[src/rtl/lb_pkg.sv]
// Shared types, defaults and helpers for the load-buffer table controller.
package lb_pkg;

    localparam int LB_ENTRIES = 4;
    localparam int LB_ADDR_W  = 32;
    localparam int LB_DATA_W  = 32;

    typedef enum logic [2:0] {
        ST_IDLE,
        ST_LOOKUP,
        ST_MISS_REQ,
        ST_MISS_WAIT,
        ST_RESP
    } lb_state_e;

    // One table entry at the default widths.
    typedef struct packed {
        logic                 valid;
        logic [LB_ADDR_W-1:0] addr;
        logic [LB_DATA_W-1:0] data;
    } lb_entry_t;

    // Index width for a table of n entries; never narrower than one bit.
    function automatic int lb_idx_w(input int n);
        return (n > 1) ? $clog2(n) : 1;
    endfunction

endpackage

[src/rtl/lb_match.sv]
// Parallel address compare over the table: lookup hit with encoded index,
// per-entry store-snoop match, and lowest-index free-entry encoder.
module lb_match #(
    parameter int ENTRIES = 4,
    parameter int ADDR_W  = 32,
    parameter int IDX_W   = 2
) (
    input  logic [ENTRIES-1:0]             valid,
    input  logic [ENTRIES-1:0][ADDR_W-1:0] addr,
    input  logic [ADDR_W-1:0]              lk_addr,
    input  logic [ADDR_W-1:0]              st_addr,
    output logic                           lk_hit,
    output logic [IDX_W-1:0]               lk_idx,
    output logic [ENTRIES-1:0]             st_hit_oh,
    output logic                           free_any,
    output logic [IDX_W-1:0]               free_idx
);

    logic [ENTRIES-1:0] lk_hit_oh;

    // Compare every entry; scanning downwards leaves the lowest index as winner.
    // NOTE: every combinational output gets a default before the loop so no path leaves it unassigned (no latch).
    always_comb begin
        lk_hit_oh = '0;
        st_hit_oh = '0;
        lk_idx    = '0;
        free_any  = 1'b0;
        free_idx  = '0;
        for (int i = ENTRIES - 1; i >= 0; i--) begin
            lk_hit_oh[i] = valid[i] && (addr[i] == lk_addr);
            st_hit_oh[i] = valid[i] && (addr[i] == st_addr);
            if (lk_hit_oh[i]) begin
                lk_idx = IDX_W'(i);
            end
            if (!valid[i]) begin
                free_any = 1'b1;
                free_idx = IDX_W'(i);
            end
        end
    end

    assign lk_hit = |lk_hit_oh;

endmodule

[src/rtl/lb_table_ctrl.sv]
// Load-buffer controller: answers loads from a small fully-associative table,
// sequences a memory read on a miss, and keeps entries coherent with stores/flush.
module lb_table_ctrl
    import lb_pkg::*;
#(
    parameter int ENTRIES = LB_ENTRIES,
    parameter int ADDR_W  = LB_ADDR_W,
    parameter int DATA_W  = LB_DATA_W
) (
    input  logic              clock,
    input  logic              reset_n,
    input  logic              ld_req_valid,
    input  logic [ADDR_W-1:0] ld_req_addr,
    output logic              ld_req_ready,
    output logic              ld_resp_valid,
    output logic [DATA_W-1:0] ld_resp_data,
    output logic              ld_resp_hit,
    input  logic              st_valid,
    input  logic [ADDR_W-1:0] st_addr,
    input  logic              flush,
    output logic              dmem_req_valid,
    input  logic              dmem_req_ready,
    output logic [ADDR_W-1:0] dmem_req_addr,
    input  logic              dmem_resp_valid,
    input  logic [DATA_W-1:0] dmem_resp_data,
    output logic              port_lb_table_valid,
    output logic [ADDR_W-1:0] port_lb_table_addr,
    output logic [DATA_W-1:0] port_lb_table_data
);

    localparam int IDX_W = lb_idx_w(ENTRIES);

    lb_state_e                      state_q, state_d;
    logic [ADDR_W-1:0]              addr_q, addr_d;
    logic [DATA_W-1:0]              data_q, data_d;
    logic                           poison_q, poison_d;
    logic [ENTRIES-1:0]             valid_q, valid_d;
    logic [IDX_W-1:0]               rr_q, rr_d;
    logic                           obs_valid_q, obs_valid_d;
    logic [ADDR_W-1:0]              obs_addr_q, obs_addr_d;
    logic [DATA_W-1:0]              obs_data_q, obs_data_d;
    logic [IDX_W-1:0]               obs_idx_q, obs_idx_d;
    logic [ENTRIES-1:0][ADDR_W-1:0] tbl_addr_q;
    logic [DATA_W-1:0]              tbl_data_q [ENTRIES];

    logic                           lk_hit, free_any, fill_en, st_kill, miss_pending;
    logic [IDX_W-1:0]               lk_idx, free_idx, victim_idx;
    logic [ENTRIES-1:0]             st_hit_oh;

    lb_match #(
        .ENTRIES (ENTRIES),
        .ADDR_W  (ADDR_W),
        .IDX_W   (IDX_W)
    ) u_match (
        .valid     (valid_q),
        .addr      (tbl_addr_q),
        .lk_addr   (addr_q),
        .st_addr   (st_addr),
        .lk_hit    (lk_hit),
        .lk_idx    (lk_idx),
        .st_hit_oh (st_hit_oh),
        .free_any  (free_any),
        .free_idx  (free_idx)
    );

    assign ld_req_ready        = (state_q == ST_IDLE) && reset_n;
    assign dmem_req_addr       = addr_q;
    assign port_lb_table_valid = obs_valid_q;
    assign port_lb_table_addr  = obs_addr_q;
    assign port_lb_table_data  = obs_data_q;

    // Next-state, outputs, snoop/flush invalidation, fill and observation update.
    // NOTE: combinational logic uses blocking '=' so later statements see earlier updates; flops use '<=' only.
    always_comb begin
        state_d        = state_q;
        addr_d         = addr_q;
        data_d         = data_q;
        poison_d       = poison_q;
        valid_d        = valid_q;
        rr_d           = rr_q;
        obs_valid_d    = obs_valid_q;
        obs_addr_d     = obs_addr_q;
        obs_data_d     = obs_data_q;
        obs_idx_d      = obs_idx_q;
        fill_en        = 1'b0;
        ld_resp_valid  = 1'b0;
        ld_resp_hit    = 1'b0;
        ld_resp_data   = '0;
        dmem_req_valid = 1'b0;
        victim_idx     = free_any ? free_idx : rr_q;
        st_kill        = st_valid && (st_addr == addr_q);
        miss_pending   = (state_q == ST_MISS_REQ) || (state_q == ST_MISS_WAIT);

        case (state_q)
            ST_IDLE: begin
                if (ld_req_valid) begin
                    addr_d  = ld_req_addr;
                    state_d = ST_LOOKUP;
                end
            end
            ST_LOOKUP: begin
                // A same-cycle store (or flush) to the address beats the hit.
                if (lk_hit && !st_kill && !flush) begin
                    ld_resp_valid = 1'b1;
                    ld_resp_hit   = 1'b1;
                    ld_resp_data  = tbl_data_q[lk_idx];
                    state_d       = ST_IDLE;
                end else begin
                    state_d = ST_MISS_REQ;
                end
            end
            ST_MISS_REQ: begin
                dmem_req_valid = 1'b1;
                if (dmem_req_ready) begin
                    state_d = ST_MISS_WAIT;
                end
            end
            ST_MISS_WAIT: begin
                if (dmem_resp_valid) begin
                    data_d  = dmem_resp_data;
                    fill_en = !poison_q && !st_kill && !flush;
                    state_d = ST_RESP;
                end
            end
            ST_RESP: begin
                ld_resp_valid = 1'b1;
                ld_resp_data  = data_q;
                poison_d      = 1'b0;
                state_d       = ST_IDLE;
            end
            default: state_d = ST_IDLE;
        endcase

        // Data read for the outstanding miss may be stale: return it but never fill it.
        if (miss_pending && (st_kill || flush)) begin
            poison_d = 1'b1;
        end

        if (st_valid) begin
            valid_d = valid_d & ~st_hit_oh;
        end

        if (fill_en) begin
            valid_d[victim_idx] = 1'b1;
            if (!free_any) begin
                rr_d = rr_q + IDX_W'(1);
            end
        end

        if (flush) begin
            valid_d = '0;
            rr_d    = '0;
        end

        // Observation tracks the last-filled entry until that entry is invalidated.
        if (fill_en) begin
            obs_valid_d = 1'b1;
            obs_addr_d  = addr_q;
            obs_data_d  = dmem_resp_data;
            obs_idx_d   = victim_idx;
        end else begin
            obs_valid_d = obs_valid_q && valid_d[obs_idx_q];
        end
    end

    // Control state and observation registers.
    always_ff @(posedge clock or negedge reset_n) begin
        if (!reset_n) begin
            state_q     <= ST_IDLE;
            addr_q      <= '0;
            data_q      <= '0;
            poison_q    <= 1'b0;
            valid_q     <= '0;
            rr_q        <= '0;
            obs_valid_q <= 1'b0;
            obs_addr_q  <= '0;
            obs_data_q  <= '0;
            obs_idx_q   <= '0;
        end else begin
            state_q     <= state_d;
            addr_q      <= addr_d;
            data_q      <= data_d;
            poison_q    <= poison_d;
            valid_q     <= valid_d;
            rr_q        <= rr_d;
            obs_valid_q <= obs_valid_d;
            obs_addr_q  <= obs_addr_d;
            obs_data_q  <= obs_data_d;
            obs_idx_q   <= obs_idx_d;
        end
    end

    // Table payload storage, written only on a fill.
    // NOTE: the payload arrays are deliberately not reset; the reset valid bits make their contents irrelevant.
    always_ff @(posedge clock) begin
        if (fill_en) begin
            tbl_addr_q[victim_idx] <= addr_q;
            tbl_data_q[victim_idx] <= dmem_resp_data;
        end
    end

endmodule

[config.mk]
export PLATFORM = ihp-sg13g2
export DESIGN_NAME = lb_table_ctrl
export DESIGN_NICKNAME = d
export VERILOG_FILES = /design/src/rtl/lb_pkg.sv /design/src/rtl/lb_match.sv /design/src/rtl/lb_table_ctrl.sv
export SDC_FILE = /design/constraint.sdc
export NUM_CORES = 1
export LEC_CHECK = 0
export ABC_AREA = 1
export BUFFER_PORTS_ARGS = -buffer_cell sg13g2_buf_2
export CORE_MARGIN = 20
export CORE_UTILIZATION = 30
export DETAILED_ROUTE_END_ITERATION = 10
export MAX_ROUTING_LAYER = Metal4
export SETUP_SLACK_MARGIN = 0.4
export SYNTH_ARGS = -nofsm -noshare
export SYNTH_HDL_FRONTEND = slang
export SYNTH_HIERARCHICAL = 1
export SYNTH_SLANG_ARGS = --single-unit
[constraint.sdc]
create_clock -name clock -period 2.5 [get_ports clock]
set_input_delay 0.5 -clock clock [delete_from_list [all_inputs] [get_ports clock]]
set_output_delay 0.5 -clock clock [all_outputs]
set_load 0.1 [all_outputs]
# Word level (Yosys, flattened, before mapping)
# Memory sizes are Yosys's and may differ from the RTL's.
# Cells that the tools add are included.
# W data, S select, Z words.
[totals]
regBits = 269
ram_bits = 128
out_inout_bits = 133
memories = 1
[classes]
add_sub_neg = 1
n_lt_le_gt_ge = 3
eq_ne = 17
n_mux = 44
n_bitwise = 3
reduce_logical = 30
[memory_table]
columns = ["name", "words", "width", "read_ports", "rd_ports_with_merged_regs", "write_ports", "line_no", "source"]
rows = [
  ["tbl_data_q", 4, 32, 1, 0, 1, "lb_table_ctrl.sv:44", "logic [DATA_W-1:0] tbl_data_q [ENTRIES];"],
]
[ops]
columns = ["op", "count"]
rows = [
  ["$eq A32 B32 Y1", 9],
  ["$bwmux W128", 1],
  ["$demux W32 S2", 1],
  ["$mux W32", 2],
  ["$pmux W32 S2", 1],
  ["$mux W2", 13],
  ["$logic_and A1 B1 Y1", 17],
  ["$mux W1", 16],
  ["$mux W4", 3],
  ["$pmux W3 S4", 1],
  ["$mux W3", 3],
  ["$ne A2 B2 Y1 const B", 4],
  ["$eq A3 B2 Y1 const B", 2],
  ["$lt A2 B3 Y1 const B", 2],
  ["$reduce_and A2 Y1", 3],
  ["$and A4 B4 Y4", 1],
  ["$not A4 Y4", 1],
  ["$or A4 B4 Y4", 1],
  ["$reduce_bool A2 Y1", 2],
  ["$reduce_or A4 Y1", 1],
  ["$eq A3 B1 Y1 const B", 1],
  ["$eq A3 B3 Y1 const B", 1],
  ["$logic_not A1 Y1", 3],
  ["$logic_not A3 Y1", 1],
  ["7 further kinds", 8],
]

# Depth between registers and ports, before layout
# Gate-level depths: netlist (run 1).
[logic_depth]
word_depth = 16
mapped_depth = 18

# Cells and area by module
# Netlist (run 1), hierarchy kept.
[modules_own_cells]
columns = ["module", "n_inst", "cells_each", "area_per_inst_um2", "seq_area_each_um2"]
rows = [
  ["lb_table_ctrl", 1, 1787, 31155.0, 19448.6],
  ["lb_match", 1, 695, 6254.5, 0.0],
]

# Worst setup path before layout (run 1)
# OpenSTA, ideal clock, no wires.
[synth_path]
path_type = "register to output"
start = "register addr_q[19] (netlist: dmem_req_addr[19])"
end = "output ld_resp_data[10]"
t_arrival_ns = 3.025
required_ns = 2.000
setup_slack_ns = -1.025
stages_incl_launch_ff = 16
path_buffers = 2
cell_sequence = "dfrbpq_1 -> buf_16 -> inv_4 -> nand2_2 -> nand2_2 -> nor2_2 -> nand2_1 -> nor3_1 -> nand3_1 -> nor2b_1 -> nand2_1 -> nand2_1 -> nor2b_1 -> inv_2 -> buf_2 -> o21ai_1"
[synth_lines]
columns = ["item", "line_no", "source"]
rows = [
  ["start, declared", "lb_table_ctrl.sv:34", "logic [ADDR_W-1:0] addr_q, addr_d;"],
  ["start signal, assigned", "lb_table_ctrl.sv:181", "addr_q <= addr_d;"],
  ["$eq A32 B32 Y1", "lb_match.sv:30", "lk_hit_oh[i] = valid[i] && (addr[i] == lk_addr);"],
  ["$logic_and A1 B1 Y1", "lb_match.sv:30", ""],
  ["$reduce_or A4 Y1 *", "lb_match.sv:42", "assign lk_hit = |lk_hit_oh;"],
  ["via lk_hit", "lb_table_ctrl.sv:46", "logic lk_hit, free_any, fill_en, st_kill, miss_pending;"],
  ["$logic_and A1 B1 Y1 * (2 in series)", "lb_table_ctrl.sv:103", "if (lk_hit && !st_kill && !flush) begin"],
  ["$mux W32 *", "lb_table_ctrl.sv:103", ""],
  ["$pmux W32 S2 *", "lb_table_ctrl.sv:94", "case (state_q)"],
  ["end, declared", "lb_table_ctrl.sv:16", "output logic [DATA_W-1:0] ld_resp_data,"],
]
# The timed path passes the listed nets; every way through them passes the cells marked *.

# Final worst setup path (run 1)
[layout_path]
start = "register addr_q[17] (netlist: dmem_req_addr[17])"
end = "output ld_resp_data[3]"
[layout_between]
elab_chain_len = 9
[layout_lines]
columns = ["item", "line_no", "source"]
rows = [
  ["$eq A32 B32 Y1", "lb_match.sv:30", ""],
  ["$logic_and A1 B1 Y1", "lb_match.sv:30", ""],
  ["$mux W2 (3 in series)", "lb_match.sv:32", "if (lk_hit_oh[i]) begin"],
  ["$mux W2 *", "lb_match.sv:32", ""],
  ["via lk_idx[0]", "lb_table_ctrl.sv:47", "logic [IDX_W-1:0] lk_idx, free_idx, victim_idx;"],
  ["$mem_v2 Z4 W32 *", "-", ""],
  ["$mux W32 *", "lb_table_ctrl.sv:103", ""],
  ["$pmux W32 S2 *", "lb_table_ctrl.sv:94", ""],
]
# Marked as above.

==> results.ini, run 1 <==
[global_routing]
grt_usage_pct = 13.5
grt_pass1_vias = 20795
antenna_found_initial = 0
grt_remaining_overflow = 0
grt_pass1_wl_mm = 168
grt_start_max_net_pins = 9

[floorplan]
tap_cells = 0
core_area_um2 = 123000
die_w_um = 393
row_count = 92
fp.dieH_um = 393
start_util_pct = 30.5
die_area_um2 = 155000
ios = 236

[logic_synthesis]
synthTopCellsByCount = nand2_1 (545), o21ai_1 (445), dfrbpq_1 (397)
synthFlopType = dfrbpq_1
synthMostInstantiatedCell = nand2_1
synth_cell_types = 32
yosys_warnings = 4
synth_top_cell_by_area = dfrbpq_1
synth_area_um2 = 37400
syn_inst = 2482
ys_ff_latch = 397
yosys-top-cells-area = dfrbpq_1 (52%), o21ai_1 (11%), nand2_1 (11%)
avgSynthCellArea_um2 = 15.1
synth-seq-area-share_pct = 52.0
synth_top_area_share_pct = 52.0

[layout]
layout.nets = 3663
syn2layout_area_growth_pct = 36.9
fill_cells = 7593
layout-drive-gt1-share_pct = 20.1
antennaDiodeCount = 0
final_area_um2 = 51200

[setup_path]
path_class = flip-flop to primary output
critical_path_required_ps = 2000
crit_fanout = 7
startpoint_type = flip-flop
max_stage_delay_ps = 230
critPathSlowestCell = dfrbpq_2
critPathArrivalTime_ps = 2400
path_cells = xnor2_1 > nand2_2 > nor2_2 > buf_2 > nand3_1 > nor3_2 > nand2_2 > a21oi_2 > inv_2 > buf_4 > buf_2 > o21ai_1 > a21oi_1 > a21o_1 > o21ai_1 > buf_2 > buf_16
endpoint_kind = primary output
worstRegToRegCells = 20
cpMostUsedCell = buf_2

[sta]
timing.final.crit_share_pct = 116
tightest_slew_ps = 358
drv_slew = 0
clock_skew_ps = 19.1
min_period_ps = 2900
hold_viol = 0
rsz0062_at_grt = true
slew_headroom_pct = 85.7
drv_fanout = 0
setup_viol = 34
max_freq_mhz = 345
fin_ws_ps = -403

[power]
power.density_nw_per_um2 = 477
p_leak_nw = 4800
power_w = 0.0244
ir_drop_mv = 11.3

[outcome]
status = complete, but fails checks
failed_checks = setup timing

[route]
first_pass_iters = 8
via_count = 21522
vias_per_cell = 6.03
drt.antenna.violating_nets = 0
wl_metal4_mm = 10.0
drtIter0Drc = 2029
wl_metal2_mm = 53.9
wl_metal3_mm = 55.6
wl_per_cell_um = 33.5
route.final.wire_length_mm = 120
drc_errors = 0

[hold_path]
hp-class = flip-flop to flip-flop
whs_path_depth = 2

[placed_design]
place_area_um2 = 46300
dpl.hpwl_mm = 97.5
portBuffers = 235
gp_congestion = 0.902

[cts]
insertion_delay_ps = 300
cts_made_buffers = 59
cts_tree = done
cts_root_buf = buf_16
cts.sinks = 397
htree_levels = 3
cts.clk_slew.worst_paths_ps = 20
cts_buffer_depth = 3

[job]
drv_cap = 0

repair_timing:
item | CTS | global route
pin swaps | 34 | 57
setup buffers | 23 | 37
gates cloned | 0 | 0
hold buffers | 0 | 0
gates resized for setup | 63 | 185
setup endpoints to repair | 161 | 308
worst max-delay path: cells and delay by family (launching register included):
kind | cells | cell delay (ps)
flops | 1 | 230
simple gates | 5 | 530
xor+xnor | 1 | 210
compound gates | 5 | 560
buf+inv | 6 | 580
placed cells by master (no fill, tap or decap), types with 22 or more instances in the layout:
master,synthesis,final
nand2_1,545,509
o21ai_1,445,445
buf_1,47,427
dfrbpq_1,397,363
buf_2,52,313
inv_1,261,263
tiehi,1,256
a22oi_1,138,138
nor2_1,148,123
a21oi_1,128,120
buf_16,1,109
buf_8,22,66
xnor2_1,54,54
nor2_2,25,50
nand2_2,6,42
buf_4,4,38
a21o_1,34,34
dfrbpq_2,0,34
nand4_1,32,32
nand3_1,27,27
inv_2,24,24
inv_4,23,23
xor2_1,22,22
layer usage:
layer / GRT usage [%] / part of all wire, %
Metal2: 22.3 / 45
Metal3: 16.5 / 46
Metal4: 0.828 / 8.4
Metal5: - / 0
final timing paths:
| check | slack (ps) | endpoint | startpoint |
|---|---|---|---|
| max | -400 | ld_resp_data[3] | dmem_req_addr[17] |
| min reg2reg | 280 | port_lb_table_data[25] | port_lb_table_data[25] |
| min in group asynchronous | 670 | dmem_req_addr[2] | reset_n |
| min | 280 | port_lb_table_data[25] | port_lb_table_data[25] |
| max reg2reg | 450 | port_lb_table_data[7] | dmem_req_addr[10] |
| max in group asynchronous | 1180 | port_lb_table_addr[4] | reset_n |
power by group:
group          total, W  switching (W)  internal, W
sequential       0.0112       0.000779       0.0105
clock           0.00576        0.00198      0.00378
combinational   0.00741        0.00532      0.00208
total            0.0244        0.00808       0.0163
final cells by class:
| class | instances | area, µm² | share of cell area [%] |
|---|---|---|---|
| inverter | 308 | 1860 | 3.63 |
| tie | 256 | 1860 | 3.63 |
| clock buffer | 65 | 2950 | 5.76 |
| sequential | 397 | 19500 | 38.1 |
| clock inverter | 3 | 16.3 | 0.0319 |
| timing repair buffer | 888 | 10000 | 19.6 |
| multi-input combinational | 1650 | 15000 | 29.2 |
registers in the layout, summed over array words and instances (netlist names), 2 cells and up:
name,cells
rr_q,2
obs_idx_q,2
port_lb_table_addr,32
data_q,32
valid_q,4
tbl_addr_q,128
state_q,3
dmem_req_addr,32
tbl_data_q,128
port_lb_table_data,32
metrics by stage:
stage / std cells / setup WS [ps] / TNS, ps / hold slack [ps] / util, %
global route: 3567 / -598 / -18590 / 298 / 41.7
CTS: 3530 / -431 / -12910 / 289 / 40.6
floorplan: 2737 / -422 / -13110 / 267 / -
global placement: 3438 / -287 / -6890 / 276 / 37.8
finish: 3567 / -403 / -12440 / 285 / 41.7
detailed placement: 3439 / -285 / -6350 / 281 / 37.8
cells by family after synthesis:
logic type | after synthesis | share of synthesized area, %
and+or+nand+nor | 825 | 17.1
AOI/OAI and AO/OA | 749 | 19.2
buffers and inverters | 434 | 8.77
DFF | 397 | 52.0
xor gates and xnor gates | 76 | 2.95
other | 1 | 0.0194
No activity file was read; power rests on OpenSTA's default activity.
==> run 2, diff against run 1 <==
--- a/config.mk
+++ b/config.mk
@@ -12,7 +12,7 @@
 export DETAILED_ROUTE_END_ITERATION = 10
 export MAX_ROUTING_LAYER = Metal4
 export SETUP_SLACK_MARGIN = 0.4
+export SLEW_MARGIN = 25
 export SYNTH_ARGS = -nofsm -noshare
 export SYNTH_HDL_FRONTEND = slang
-export SYNTH_HIERARCHICAL = 1
 export SYNTH_SLANG_ARGS = --single-unit
==> run 2 against run 1 <==
Net effect:
- the flow still finishes with violations (setup timing)
- highest routed layer unchanged
- setup slack improved by 55 ps
- sequential cell count did not move
- via count rose by 16%
==> results.ini, run 2 <==
[outcome]
status = complete, but fails checks
failed_checks = setup timing

[sta]
hold_viol = 0
setup_viol = 85
slew_headroom_pct = 79.2
drv_slew = 0
drv_fanout = 0
holdWs_ps = 285
fin_ws_ps = -348
timing.final.crit_share_pct = 114
min_period_ps = 2850
clock_skew_ps = 17.0
rsz0062_at_grt = true
tightest_slew_ps = 522
max_freq_mhz = 351

[logic_synthesis]
avgSynthCellArea_um2 = 15.0
synthMostInstantiatedCell = nand2_1
synth_top_cell_by_area = dfrbpq_1
synth-seq-area-share_pct = 43.4
syn_inst = 2993
synthFlopType = dfrbpq_1
yosys-top-cells-area = dfrbpq_1 (43%), nand2_1 (9.7%), o21ai_1 (7.9%)
ys_ff_latch = 397
synthTopCellsByCount = nand2_1 (597), dfrbpq_1 (397), o21ai_1 (389)
synth_cell_types = 41
yosys_warnings = 1
synth_top_area_share_pct = 43.4
synth_area_um2 = 44800

[cts]
htree_levels = 3
insertion_delay_ps = 300
cts.sinks = 397
cts_root_buf = buf_16
cts_tree = done
cts_buffer_depth = 3
cts_made_buffers = 59
cts.clk_slew.worst_paths_ps = 30

[global_routing]
grt_usage_pct = 13.5
antenna_found_initial = 0
grt_pass1_vias = 23626
grt_pass1_wl_mm = 199
grt_start_max_net_pins = 9
grt_remaining_overflow = 0

[hold_path]
hp-class = flip-flop to flip-flop

[setup_path]
max_stage_delay_ps = 280
critical_path_required_ps = 2000
endpoint_kind = primary output
startpoint_type = flip-flop
critPathArrivalTime_ps = 2350
path_cells = xnor2_1 > nand2_2 > nor4_2 > nand3_1 > nor3_2 > nand3_1 > buf_4 > nand3_1 > buf_8 > buf_4 > nand3_1 > nand3_1 > nand2_2 > buf_16
cpMostUsedCell = nand3_1
path_class = flip-flop to primary output
critPathSlowestCell = xnor2_1
crit_fanout = 7

[route]
dr.max_layer_used = Metal4
wl_metal3_mm = 66.3
vias_per_cell = 6.38
drtIter0Drc = 2275
wl_metal4_mm = 13.6
drc_errors = 0
via_count = 24901
route.final.wire_length_mm = 145
first_pass_iters = 5
wl_metal2_mm = 64.7
drt.antenna.violating_nets = 0
wl_per_cell_um = 37.1

[power]
p_leak_nw = 5990
p_int_w = 0.0167
combPwrFrac_pct = 34.0
p_switching_w = 0.00917
p_seq_share_pct = 43.4
ir_drop_mv = 15.4
p_clk_share_pct = 22.5
netSwitchingFraction_pct = 35.5
power.density_nw_per_um2 = 443

[floorplan]
die_area_um2 = 182000
row_count = 101
fp.dieH_um = 427
core_area_um2 = 147000
die_w_um = 427
ios = 236
start_util_pct = 30.4
tap_cells = 0

[layout]
layout-drive-gt1-share_pct = 24.9
antennaDiodeCount = 0
fin_cells = 3901
layout_commonest_cell = nand2_1
layout_common_cells = nand2_1 (474), o21ai_1 (389), dfrbpq_1 (364)
largestRegisters = tbl_addr_q (128), tbl_data_q (128)
syn2layout_area_growth_pct = 30.1
layout.nets = 3998

[job]
drv_cap = 0

[placed_design]
gp_congestion = 0.890
dp_cells = 3715
portBuffers = 235
dpl.hpwl_mm = 116

==> run 2: power by group through the flow <==
stage / logic [W] / registers [W] / clock network [W]
after floorplan: 0.00411 / 0.0127 / 0
after global placement: 0.00786 / 0.0113 / 0
after detailed placement: 0.00788 / 0.0113 / 0
after CTS: 0.00817 / 0.0112 / 0.00586
after global routing: 0.00922 / 0.0113 / 0.00611
final: 0.00880 / 0.0112 / 0.00583
==> run 2: cells by family after synthesis <==
group / Yosys count / share of synthesized area, %
other: 1 / 0.0162
XOR/XNOR: 101 / 3.27
buffers and inverters: 514 / 14.7
AO/OA/AOI/OAI: 523 / 10.8
AND/OR/NAND/NOR: 1457 / 27.8
flip-flops: 397 / 43.4
==> run 2: path summary, 6_finish.rpt <==
check,start,to,slack [ps],cells after the start
worst max-delay path,dmem_req_addr[11],ld_resp_data[4],-350,14
worst min-delay path,port_lb_table_data[3],port_lb_table_data[3],280,2
worst max register to register,dmem_req_addr[16],tbl_addr_q[15],-120,27
worst min register to register,port_lb_table_data[3],port_lb_table_data[3],280,2
max in group asynchronous,reset_n,port_lb_table_data[29],1080,5
min in group asynchronous,reset_n,dmem_req_addr[14],740,3
==> run 2: per-stage QoR <==
stage,setup slack [ps],power [W],utilization (%),area (µm²),setup TNS (ps)
6_report,-348,0.0259,39.6,58300,-13290
5_1_grt,-499,0.0266,39.6,58300,-27830
4_1_cts,-364,0.0253,36.4,53700,-10620
3_5_place_dp,-126,0.0192,34.0,50100,-2280
2_1_floorplan,206,0.0168,-,46800,0
3_3_place_gp,-164,0.0192,34.0,50000,-3330
==> run 2: layer usage <==
layer | GRT usage [%] | up-vias
Metal1 | - | 11658
Metal2 | 22.4 | 11749
Metal3 | 16.6 | 1494
Metal4 | 0.774 | 0
Metal5 | - | -
==> run 2: layout make-up <==
class | instances | area [µm²]
clock buffer | 65 | 2950
clock inverter | 2 | 12.7
fill | 9169 | 89000
inverter | 248 | 1680
multi-input combinational | 2081 | 19400
sequential | 397 | 19500
tie | 256 | 1860
timing repair buffer | 852 | 12900
==> run 2: critical path: cells and delay by family, from the launching register on <==
kind	cells	cell delay, ps
and+or+nand+nor	9	1040
buffers and inverters	4	510
xor gates and xnor gates	1	280
DFF	1	210
==> run 2: repair_timing <==
action | 4_1_cts | 5_1_grt
pin swaps | 37 | 49
setup endpoints to repair | 234 | 288
hold buffers | 0 | 0
setup buffers | 30 | 89
gates resized for setup | 67 | 449
